$ cat src/rtl/intr_pkg.sv
// Shared constants and types for the interrupt controller.
// Optional feature macro used by intr_ctrl: INTR_CTRL_NEST_EN (nested interrupts).
package intr_pkg;

  // Register map
  localparam logic [1:0] ADDR_CTRL = 2'd0;
  localparam logic [1:0] ADDR_MASK = 2'd1;
  localparam logic [1:0] ADDR_PEND = 2'd2;
  localparam logic [1:0] ADDR_MODE = 2'd3;

  // CTRL bit positions; stack level occupies bits [CNT_W-1:0]
  localparam int unsigned CTRL_GIE_BIT = 15;
  localparam int unsigned CTRL_ERR_BIT = 14;

  // Level encoding holds 0..16, where NUM_CH means "none in service"
  localparam int unsigned LVL_W     = 5;
  // Stack occupancy 0..8 and storage index 0..7
  localparam int unsigned CNT_W     = 4;
  localparam int unsigned IDX_W     = 3;
  localparam int unsigned MAX_DEPTH = 8;

  typedef enum logic [1:0] {
    ST_IDLE = 2'd0,
    ST_TAKE = 2'd1,
    ST_RET  = 2'd2
  } state_e;

endpackage

$ cat src/rtl/intr_stack.sv
// LIFO of {saved PC, in-service level} entries with push/pop and full/empty flags.
module intr_stack
  import intr_pkg::*;
#(
  parameter int unsigned DEPTH = 4,
  parameter int unsigned PC_W  = 8
) (
  input  logic             clk,
  input  logic             rst_n,
  input  logic             push,
  input  logic             pop,
  input  logic [PC_W-1:0]  push_pc,
  input  logic [LVL_W-1:0] push_lvl,
  output logic [PC_W-1:0]  top_pc_c,
  output logic [LVL_W-1:0] top_lvl_c,
  output logic             full_c,
  output logic             empty_c,
  output logic [CNT_W-1:0] count
);

  logic [PC_W-1:0]  mem_pc  [MAX_DEPTH];
  logic [LVL_W-1:0] mem_lvl [MAX_DEPTH];
  logic [CNT_W-1:0] cnt_q;
  logic [IDX_W-1:0] wr_idx;
  logic [IDX_W-1:0] top_idx;

  assign wr_idx    = IDX_W'(cnt_q);
  assign top_idx   = IDX_W'(cnt_q - CNT_W'(1));
  assign full_c    = (cnt_q == CNT_W'(DEPTH));
  assign empty_c   = (cnt_q == '0);
  assign top_pc_c  = mem_pc[top_idx];
  assign top_lvl_c = mem_lvl[top_idx];
  assign count     = cnt_q;

  // Entry storage and occupancy; push is refused when full, pop when empty
  always_ff @(posedge clk or negedge rst_n) begin
    if (!rst_n) begin
      cnt_q <= '0;
      for (int i = 0; i < int'(MAX_DEPTH); i++) begin
        mem_pc[i]  <= '0;
        mem_lvl[i] <= '0;
      end
    end else if (push && !full_c) begin
      mem_pc[wr_idx]  <= push_pc;
      mem_lvl[wr_idx] <= push_lvl;
      cnt_q           <= cnt_q + CNT_W'(1);
    end else if (pop && !empty_c) begin
      cnt_q <= cnt_q - CNT_W'(1);
    end
  end

endmodule

$ cat src/rtl/intr_ctrl.sv
// Prioritised interrupt controller with saved-PC stack and return handling.
// Macro INTR_CTRL_NEST_EN: defined enables nesting up to STK_DEPTH; undefined
// limits the stack to a single entry (no take while one is in service).
module intr_ctrl
  import intr_pkg::*;
#(
  parameter int unsigned NUM_CH     = 4,
  parameter int unsigned PC_W       = 8,
  parameter int unsigned STK_DEPTH  = 4,
  parameter logic [7:0]  VEC_BASE   = 8'd19,
  parameter logic [7:0]  VEC_STRIDE = 8'd15
) (
  input  logic              clk,
  input  logic              rst_n,
  input  logic [NUM_CH-1:0] irq_in,
  input  logic              chk_valid,
  input  logic [PC_W-1:0]   cur_pc,
  input  logic              reti,
  input  logic              reg_we,
  input  logic [1:0]        reg_addr,
  input  logic [15:0]       reg_wdata,
  output logic [15:0]       reg_rdata,
  output logic              int_take,
  output logic [PC_W-1:0]   int_vec,
  output logic              ret_valid,
  output logic [PC_W-1:0]   ret_pc,
  output logic              stk_err
);

`ifdef INTR_CTRL_NEST_EN
  localparam int unsigned EFF_DEPTH = STK_DEPTH;
`else
  // Single-level operation: one entry regardless of STK_DEPTH
  localparam int unsigned EFF_DEPTH = (STK_DEPTH < 1) ? STK_DEPTH : 1;
`endif

  state_e state_q, state_d;

  logic              gie;
  logic [NUM_CH-1:0] mask, pend, mode, irq_prev;
  logic [NUM_CH-1:0] elig, win_oh, pend_set, pend_clr, take_clr;
  logic              win_found;
  logic [LVL_W-1:0]  win_idx, cur_lvl;
  logic              take_ok, push, pop, ret_go, err_set, err_clr;
  logic              ctrl_we, mask_we, pend_we, mode_we;
  logic [PC_W-1:0]   vec_c;
  logic [PC_W-1:0]   top_pc;
  logic [LVL_W-1:0]  top_lvl;
  logic              stk_full, stk_empty;
  logic [CNT_W-1:0]  stk_cnt;
  logic              unused_wdata;

  assign unused_wdata = ^reg_wdata;

  assign ctrl_we = reg_we && (reg_addr == ADDR_CTRL);
  assign mask_we = reg_we && (reg_addr == ADDR_MASK);
  assign pend_we = reg_we && (reg_addr == ADDR_PEND);
  assign mode_we = reg_we && (reg_addr == ADDR_MODE);

  // Edge channels latch a rising edge; level channels latch while high
  assign pend_set = (mode & irq_in & ~irq_prev) | (~mode & irq_in);
  assign pend_clr = pend_we ? reg_wdata[NUM_CH-1:0] : '0;
  assign take_clr = push ? (win_oh & mode) : '0;
  assign err_clr  = ctrl_we && reg_wdata[CTRL_ERR_BIT];

  assign elig    = gie ? (pend & mask) : '0;
  assign cur_lvl = stk_empty ? LVL_W'(NUM_CH) : top_lvl;
  assign take_ok = win_found && (win_idx < cur_lvl) && !stk_full;
  assign vec_c   = PC_W'(32'(VEC_BASE) + 32'(win_idx) * 32'(VEC_STRIDE));

  // Lowest-index eligible channel wins
  always_comb begin
    win_found = 1'b0;
    win_idx   = '0;
    win_oh    = '0;
    for (int i = int'(NUM_CH) - 1; i >= 0; i--) begin
      if (elig[i]) begin
        win_found = 1'b1;
        win_idx   = LVL_W'(i);
        win_oh    = '0;
        win_oh[i] = 1'b1;
      end
    end
  end

  // Next-state and stack control; reti takes precedence over chk_valid
  always_comb begin
    state_d = state_q;
    push    = 1'b0;
    pop     = 1'b0;
    ret_go  = 1'b0;
    err_set = 1'b0;
    case (state_q)
      ST_IDLE: begin
        if (reti) begin
          state_d = ST_RET;
          ret_go  = 1'b1;
          if (stk_empty) err_set = 1'b1;
          else           pop     = 1'b1;
        end else if (chk_valid && take_ok) begin
          state_d = ST_TAKE;
          push    = 1'b1;
        end
      end
      ST_TAKE: state_d = ST_IDLE;
      ST_RET:  state_d = ST_IDLE;
      default: state_d = ST_IDLE;
    endcase
  end

  // FSM state register
  always_ff @(posedge clk or negedge rst_n) begin
    if (!rst_n) state_q <= ST_IDLE;
    else        state_q <= state_d;
  end

  // Registered transfer pulses and their address payloads
  always_ff @(posedge clk or negedge rst_n) begin
    if (!rst_n) begin
      int_take  <= 1'b0;
      int_vec   <= '0;
      ret_valid <= 1'b0;
      ret_pc    <= '0;
    end else begin
      int_take  <= push;
      ret_valid <= ret_go;
      if (push)   int_vec <= vec_c;
      if (ret_go) ret_pc  <= stk_empty ? '0 : top_pc;
    end
  end

  // Software-visible registers, pending latch and edge history
  always_ff @(posedge clk or negedge rst_n) begin
    if (!rst_n) begin
      gie      <= 1'b0;
      mask     <= '0;
      mode     <= '0;
      pend     <= '0;
      irq_prev <= '0;
      stk_err  <= 1'b0;
    end else begin
      if (ctrl_we) gie  <= reg_wdata[CTRL_GIE_BIT];
      if (mask_we) mask <= reg_wdata[NUM_CH-1:0];
      if (mode_we) mode <= reg_wdata[NUM_CH-1:0];
      pend     <= (pend & ~pend_clr & ~take_clr) | pend_set;
      irq_prev <= irq_in;
      stk_err  <= (stk_err & ~err_clr) | err_set;
    end
  end

  // Register read mux
  always_comb begin
    reg_rdata = '0;
    case (reg_addr)
      ADDR_CTRL: begin
        reg_rdata[CTRL_GIE_BIT] = gie;
        reg_rdata[CTRL_ERR_BIT] = stk_err;
        reg_rdata[CNT_W-1:0]    = stk_cnt;
      end
      ADDR_MASK: reg_rdata = 16'(mask);
      ADDR_PEND: reg_rdata = 16'(pend);
      ADDR_MODE: reg_rdata = 16'(mode);
      default:   reg_rdata = '0;
    endcase
  end

  intr_stack #(
    .DEPTH (EFF_DEPTH),
    .PC_W  (PC_W)
  ) u_stack (
    .clk       (clk),
    .rst_n     (rst_n),
    .push      (push),
    .pop       (pop),
    .push_pc   (cur_pc),
    .push_lvl  (win_idx),
    .top_pc_c  (top_pc),
    .top_lvl_c (top_lvl),
    .full_c    (stk_full),
    .empty_c   (stk_empty),
    .count     (stk_cnt)
  );

endmodule

$ cat config.mk
export PLATFORM = asap7
export DESIGN_NAME = intr_ctrl
export DESIGN_NICKNAME = d
export VERILOG_FILES = /design/src/rtl/intr_pkg.sv /design/src/rtl/intr_stack.sv /design/src/rtl/intr_ctrl.sv
export SDC_FILE = /design/constraint.sdc
export NUM_CORES = 1
export LEC_CHECK = 0
export BUFFER_PORTS_ARGS = -buffer_cell BUFx2_ASAP7_75t_R
export CAP_MARGIN = 25
export CORE_ASPECT_RATIO = 0.9
export CORE_MARGIN = 2
export CORE_UTILIZATION = 50
export CORNER = BC
export DETAILED_ROUTE_END_ITERATION = 6
export PLACE_DENSITY = 0.75
export SYNTH_ARGS = -nofsm -noshare
export SYNTH_HDL_FRONTEND = slang
export SYNTH_SLANG_ARGS = --single-unit
$ cat constraint.sdc
# times in ps, capacitances in fF
create_clock -name clk -period 313 [get_ports clk]
set_input_delay 46.95 -clock clk [delete_from_list [all_inputs] [get_ports clk]]
set_output_delay 46.95 -clock clk [all_outputs]
set_load 5 [all_outputs]
==> qor.csv, run 1 <==
metric,value,unit
Max Clk Rate,3140,MHz
final wirelength,2.17,mm
row count,47,
clk sinks,118,
first-pass GRT wire length,3.37,mm
commonest register cell after synthesis,DFFASRHQNx1,
Die W,18.5,µm
"Cell Area, Placed",104,µm²
DP HPWL,1.46,mm
share of layout cells above drive strength 1,0.229,
PwrDens,27200,nW/µm²
overall die height,17.1,µm
Max-slew headroom,0.606,
initial core utilization,0.518,
Synth cell types,37,
gr usage total,0.0835,
Crit Path Class,flip-flop to flip-flop,
Max IR drop VDD,10600,µV
final hold slack,7.05,ps
Required @ worst endpoint,359,ps
status,"complete, but fails checks",
reg2reg setup slack,-6,ps
Final nets,885,
die area,316,µm²
synth top area cells,"DFFASRHQNx1 (47%), AO21x1 (8.1%), AND4x1 (5.5%)",
asr flop ratio synth,1.00,
"Clk pin slew, worst setup/hold paths",11,ps
Final Hold Viols,0,
H-Tree Depth,4,
critical path's largest stage delay,42,ps
post-route setup slack,-5.62,ps
Routability Congestion,0.574,
Final Util,0.604,
mean routed wirelength per cell,2.27,µm
Yosys top cell area share,0.472,
Worst EP arrival,365,ps
Core Region,183,µm²
RSZ-0062 raised after global routing,true,
reg2reg end,u_stack.mem_pc[20]$_DFFE_PN0P_,
CP max stage cell,DFFASRHQNx1,
Clock Latency Late Sink,66,ps
drt initial violations,277,
most common cell in the synthesized netlist,DFFASRHQNx1,
worst r2r src,u_stack.count[1]$_DFFE_PN0P_,
number of synthesis warnings,1,
Port Buffers,46,
fin crit period,319,ps
CTS Buffer Depth,2,
Hold Crit Class,input port to flip-flop,
Worst Max-Slew Pin Slew,126,ps
Worst Hold Endpoint,pend[3]$_DFF_PN0_,
Post-Synthesis Cells,674,
Slew Limit Fails,0,
period utilisation layout,1.02,
gr ovfl total,0,
drc violations,0,
CTS tree,done,
MaxCap Viol Count,0,
CP Max Fanout,26,
Antenna diodes,0,
Worst R2R Path Depth,9,
WHS Path Cells,4,
Root Buffer Master,BUFx4,
drt first pass iters,4,
synthesized area per cell,0.141,µm²
largest net degree at the start of global routing,64,
Setup Skew,8.06,ps
cts bufs inserted,17,
Vias/cell,7.41,
Finish-stage setup viols,25,
# IOs,70,
number of global-route vias before repair,6348,
total number of vias,7087,
most frequent cells after synthesis,"DFFASRHQNx1 (118), INVx1 (101), AO21x1 (88)",
crit-path cells,BUFx6f -> AND2x4 -> XNOR2x1 -> OR4x1 -> OA211x2 -> AO32x2 -> BUFx12f -> NAND3x2 -> AO21x1,
area of the mapped netlist,94.7,µm²
Hold Crit Start,irq_in[3],
Layout area overhead,16.7,%
sequential area share after synthesis,0.472,
#FFs+latches synth,118,
Worst Setup Start Kind,flip-flop,
P_leak,54.6,nW
violated checks,negative setup slack,
Antenna Nets Post-Route,0,
largest area contributor in the netlist,DFFASRHQNx1,
CP endpoint kind,flip-flop,
"Design Area, Final",111,µm²
layout make-up:
cell class	count	area, µm²
fill	959	72.4
tap	94	2.74
inverter	101	4.42
tie	131	5.73
multi-input combinational	393	40.2
clock buffer	26	4.97
clock inverter	5	0.394
timing repair buffer	88	7.30
sequential	118	44.7
kinds of logic (layout without fill, tap and decap cells):
family,count (synthesis),in the layout,share of synthesized area
AND/OR/NAND/NOR,203,203,0.211
flip-flops,118,118,0.472
XOR/XNOR,5,5,0.00893
AO/OA/AOI/OAI,185,185,0.205
buffers and inverters,161,220,0.102
other,2,131,0.000924
where the power goes:
part	internal (mW)	switching [mW]	total [mW]	leakage, nW
Sequential	0.792	0.129	0.921	13.2
Combinational	0.597	0.792	1.39	36.4
Clock	0.448	0.242	0.690	4.94
Total	1.84	1.16	3.00	54.6
how the worst max path moves through the flow:
stage,start,depth (start not counted),endpoint
final,u_stack.count[1]$_DFFE_PN0P_,9,u_stack.mem_pc[20]$_DFFE_PN0P_
after global routing,u_stack.count[0]$_DFFE_PN0P_,10,u_stack.mem_pc[24]$_DFFE_PN0P_
after CTS,u_stack.count[0]$_DFFE_PN0P_,10,u_stack.mem_lvl[16]$_DFFE_PN0P_
after detailed placement,u_stack.count[0]$_DFFE_PN0P_,10,u_stack.mem_lvl[16]$_DFFE_PN0P_
after global placement,u_stack.count[0]$_DFFE_PN0P_,10,u_stack.mem_lvl[16]$_DFFE_PN0P_
after floorplan,u_stack.count[0]$_DFFE_PN0P_,10,pend[0]$_DFF_PN0_
cells in the final DEF, fill, tap and decap left out, types with 7 or more instances in the layout:
| cell | count |
|---|---|
| DFFASRHQNx1 | 118 |
| TIEHIx1 | 118 |
| INVx1 | 101 |
| AO21x1 | 88 |
| BUFx2 | 63 |
| AND4x1 | 51 |
| NAND2x1 | 49 |
| OA211x2 | 37 |
| AND3x1 | 36 |
| BUFx3 | 20 |
| AOI21x1 | 19 |
| OR3x1 | 18 |
| BUFx10 | 16 |
| NOR2x1 | 15 |
| TIELOx1 | 13 |
| AND2x2 | 10 |
| OA21x2 | 9 |
| OAI21x1 | 8 |
| AO32x1 | 8 |
| OR2x2 | 7 |
| AO221x1 | 7 |
per-layer routing:
layer	GRT usage	wire, µm	vias up
M7	0	0	-
M5	0.0218	55	0
M3	0.166	1080	589
M4	0.0281	294	62
M1	-	-	2519
M2	0.191	744	3917
M6	0	0	0
sequential cells by signal, indices dropped and copies added (netlist names), 2 cells and up:
name,count
int_vec,4
u_stack.count,4
state_q,2
u_stack.mem_pc,64
ret_pc,8
mode,4
pend,4
u_stack.mem_lvl,16
mask,4
irq_prev,4
critical path: cells and delay by family, from the launching register on:
| family | cells | cell delay, ps |
|---|---|---|
| AO/OA/AOI/OAI | 3 | 79 |
| XOR/XNOR | 1 | 22 |
| buffers and inverters | 2 | 38 |
| flip-flops | 1 | 42 |
| AND/OR/NAND/NOR | 3 | 90 |
metrics by stage:
| stage | cells | TNS (ps) | setup slack [ps] | power (mW) |
|---|---|---|---|---|
| CTS | 954 | 0 | 10.9 | 2.99 |
| global route | 956 | 0 | 0.577 | 3.08 |
| global placement | 909 | 0 | 17.9 | 2.28 |
| floorplan | 803 | 0 | 42.0 | 2.09 |
| finish | 956 | -72.5 | -5.62 | 3.00 |
| detailed placement | 909 | 0 | 16.8 | 2.30 |
repair_timing:
item | in CTS | in global routing
resized for setup | 0 | 2
setup buffers | 0 | 1
hold buffers | 14 | 1
setup endpoints to repair | 0 | 17
endpoints found under the hold margin | 24 | 1
Note: power is estimated with default switching activity, not from simulation.
==> inputs of run 2 (changes only) <==
CORE_ASPECT_RATIO = 0.75   (was 0.9)
clock period = 345 ps   (was 313 ps; I/O delays follow)
==> qor.csv, run 2 (synthesis gave the netlist of run 1 again) <==
metric,value,unit
initial core utilization,0.516,
RSZ-0062 raised after global routing,false,
Routability Congestion,0.593,
post-route setup slack,23.5,ps
final wirelength,2.16,mm
drc violations,0,
Required @ worst endpoint,391,ps
DR top layer,M5,
drt initial violations,228,
Max IR drop VDD,11200,µV
Final Util,0.593,
die area,317,µm²
most frequent cells in the layout,"DFFASRHQNx1 (118), TIEHIx1 (118), INVx1 (101)",
M2 wire length,771,µm
PwrDens,24400,nW/µm²
Setup Buffers After CTS,0,
Setup Skew,5.93,ps
Crit Path Class,flip-flop to flip-flop,
CP Max Fanout,28,
Vias/cell,7.55,
Worst Max-Slew Pin Slew,194,ps
MaxCap Viol Count,0,
CTS tree,done,
Routed M3 length,1.01,mm
Max-slew headroom,0.394,
status,finished clean,
row count,43,
Worst EP arrival,367,ps
share of layout cells above drive strength 1,0.216,
Slew Limit Fails,0,
CP endpoint kind,flip-flop,
max reg flops,64,
total negative slack,0,ps
Clock Latency Late Sink,63,ps
H-Tree Depth,4,
gr usage total,0.0829,
P_leak,53.3,nW
Die W,19.9,µm
Layout area overhead,15.1,%
Core Region,184,µm²
Antenna diodes,0,
gr ovfl total,0,
Final Hold Viols,0,
Regs by FF count,"u_stack.mem_pc (64), u_stack.mem_lvl (16), ret_pc (8)",
Hold Crit Class,input port to flip-flop,
Antenna Nets Post-Route,0,
mean routed wirelength per cell,2.31,µm
Worst Setup Start Kind,flip-flop,
period utilisation layout,0.932,
Max Clk Rate,3110,MHz
CTS Buffer Depth,2,
DP HPWL,1.45,mm
DP Worst Slack,42.2,ps
fin crit period,322,ps
number of global-route vias before repair,6067,
clk sinks,118,
drt first pass iters,4,
post-cts repair resize count,0,
# IOs,70,
largest net degree at the start of global routing,49,
cts bufs inserted,17,
total number of vias,7053,
Finish-stage setup viols,0,
overall die height,15.9,µm
M4 wire len,327,µm
Hold Buf Count CTS,4,
first-pass GRT wire length,3.33,mm
Final nets,874,
Port Buffers,46,
Largest Register,u_stack.mem_pc,
Root Buffer Master,BUFx4,
"Clk pin slew, worst setup/hold paths",10,ps
## run 2: changes by cell type in the layout (fill, tap and decap cells not counted)
cell | before | now
BUFx2 | 63 | 56
BUFx8 | 3 | 5
BUFx4f | 1 | 0
BUFx3 | 20 | 16
BUFx12f | 1 | 0
INVx4 | 2 | 0
BUFx6f | 5 | 7
BUFx12 | 4 | 2
INVx3 | 3 | 2
## run 2: stage by stage
step	area [µm²]	cells	total power [mW]	hold slack [ps]
CTS	109	930	2.65	0.599
finish	109	934	2.66	3.43
global route	109	934	2.74	0.502
floorplan	100	803	1.89	34.8
global placement	103	898	2.05	39.0
detailed placement	103	898	2.06	39.4
## run 2: critical path: stages (launching register included)
cell and delay, ps:
DFFASRHQNx1 58, OAI22x1 28, OR4x1 41, AND2x2 30, AND2x2 20, AO32x2 31
BUFx6f 24, NAND3x2 38, AO21x1 20
## run 2: final timing paths
| kind | start | endpoint | slack (ps) | cells after the start |
|---|---|---|---|---|
| worst min-delay path | reg_wdata[15] | gie$_DFFE_PN0P_ | 3 | 2 |
| worst max-delay path | pend[1]$_DFF_PN0_ | u_stack.mem_pc[40]$_DFFE_PN0P_ | 23 | 8 |
| worst min register to register | u_stack.mem_lvl[35]$_DFFE_PN0P_ | u_stack.mem_lvl[35]$_DFFE_PN0P_ | 40 | 1 |
| max in group asynchronous | rst_n | ret_pc[3]$_DFFE_PN0P_ | 230 | 2 |
| min in group asynchronous | rst_n | irq_prev[2]$_DFF_PN0_ | 11 | 1 |
| worst max register to register | pend[1]$_DFF_PN0_ | u_stack.mem_pc[40]$_DFFE_PN0P_ | 23 | 8 |
## run 2: routing by layer
metal | track usage | vias up
M1 | - | 2494
M2 | 0.206 | 3855
M3 | 0.156 | 631
M4 | 0.0268 | 73
M5 | 0.0175 | 0
M6 | 0 | 0
M7 | 0 | -
## run 2: cell type report
cell class                 count  area, µm²
timing repair buffer          77       6.36
clock inverter                 2      0.146
multi-input combinational    393       40.2
fill                         937       74.7
tie                          131       5.73
tap                           86       2.51
inverter                     101       4.42
sequential                   118       44.7
clock buffer                  26       4.86
## run 2: report_power, final
| group | internal, mW | switching (mW) |
|---|---|---|
| clock | 0.387 | 0.206 |
| sequential | 0.719 | 0.119 |
| combinational | 0.523 | 0.709 |
| total | 1.63 | 1.03 |
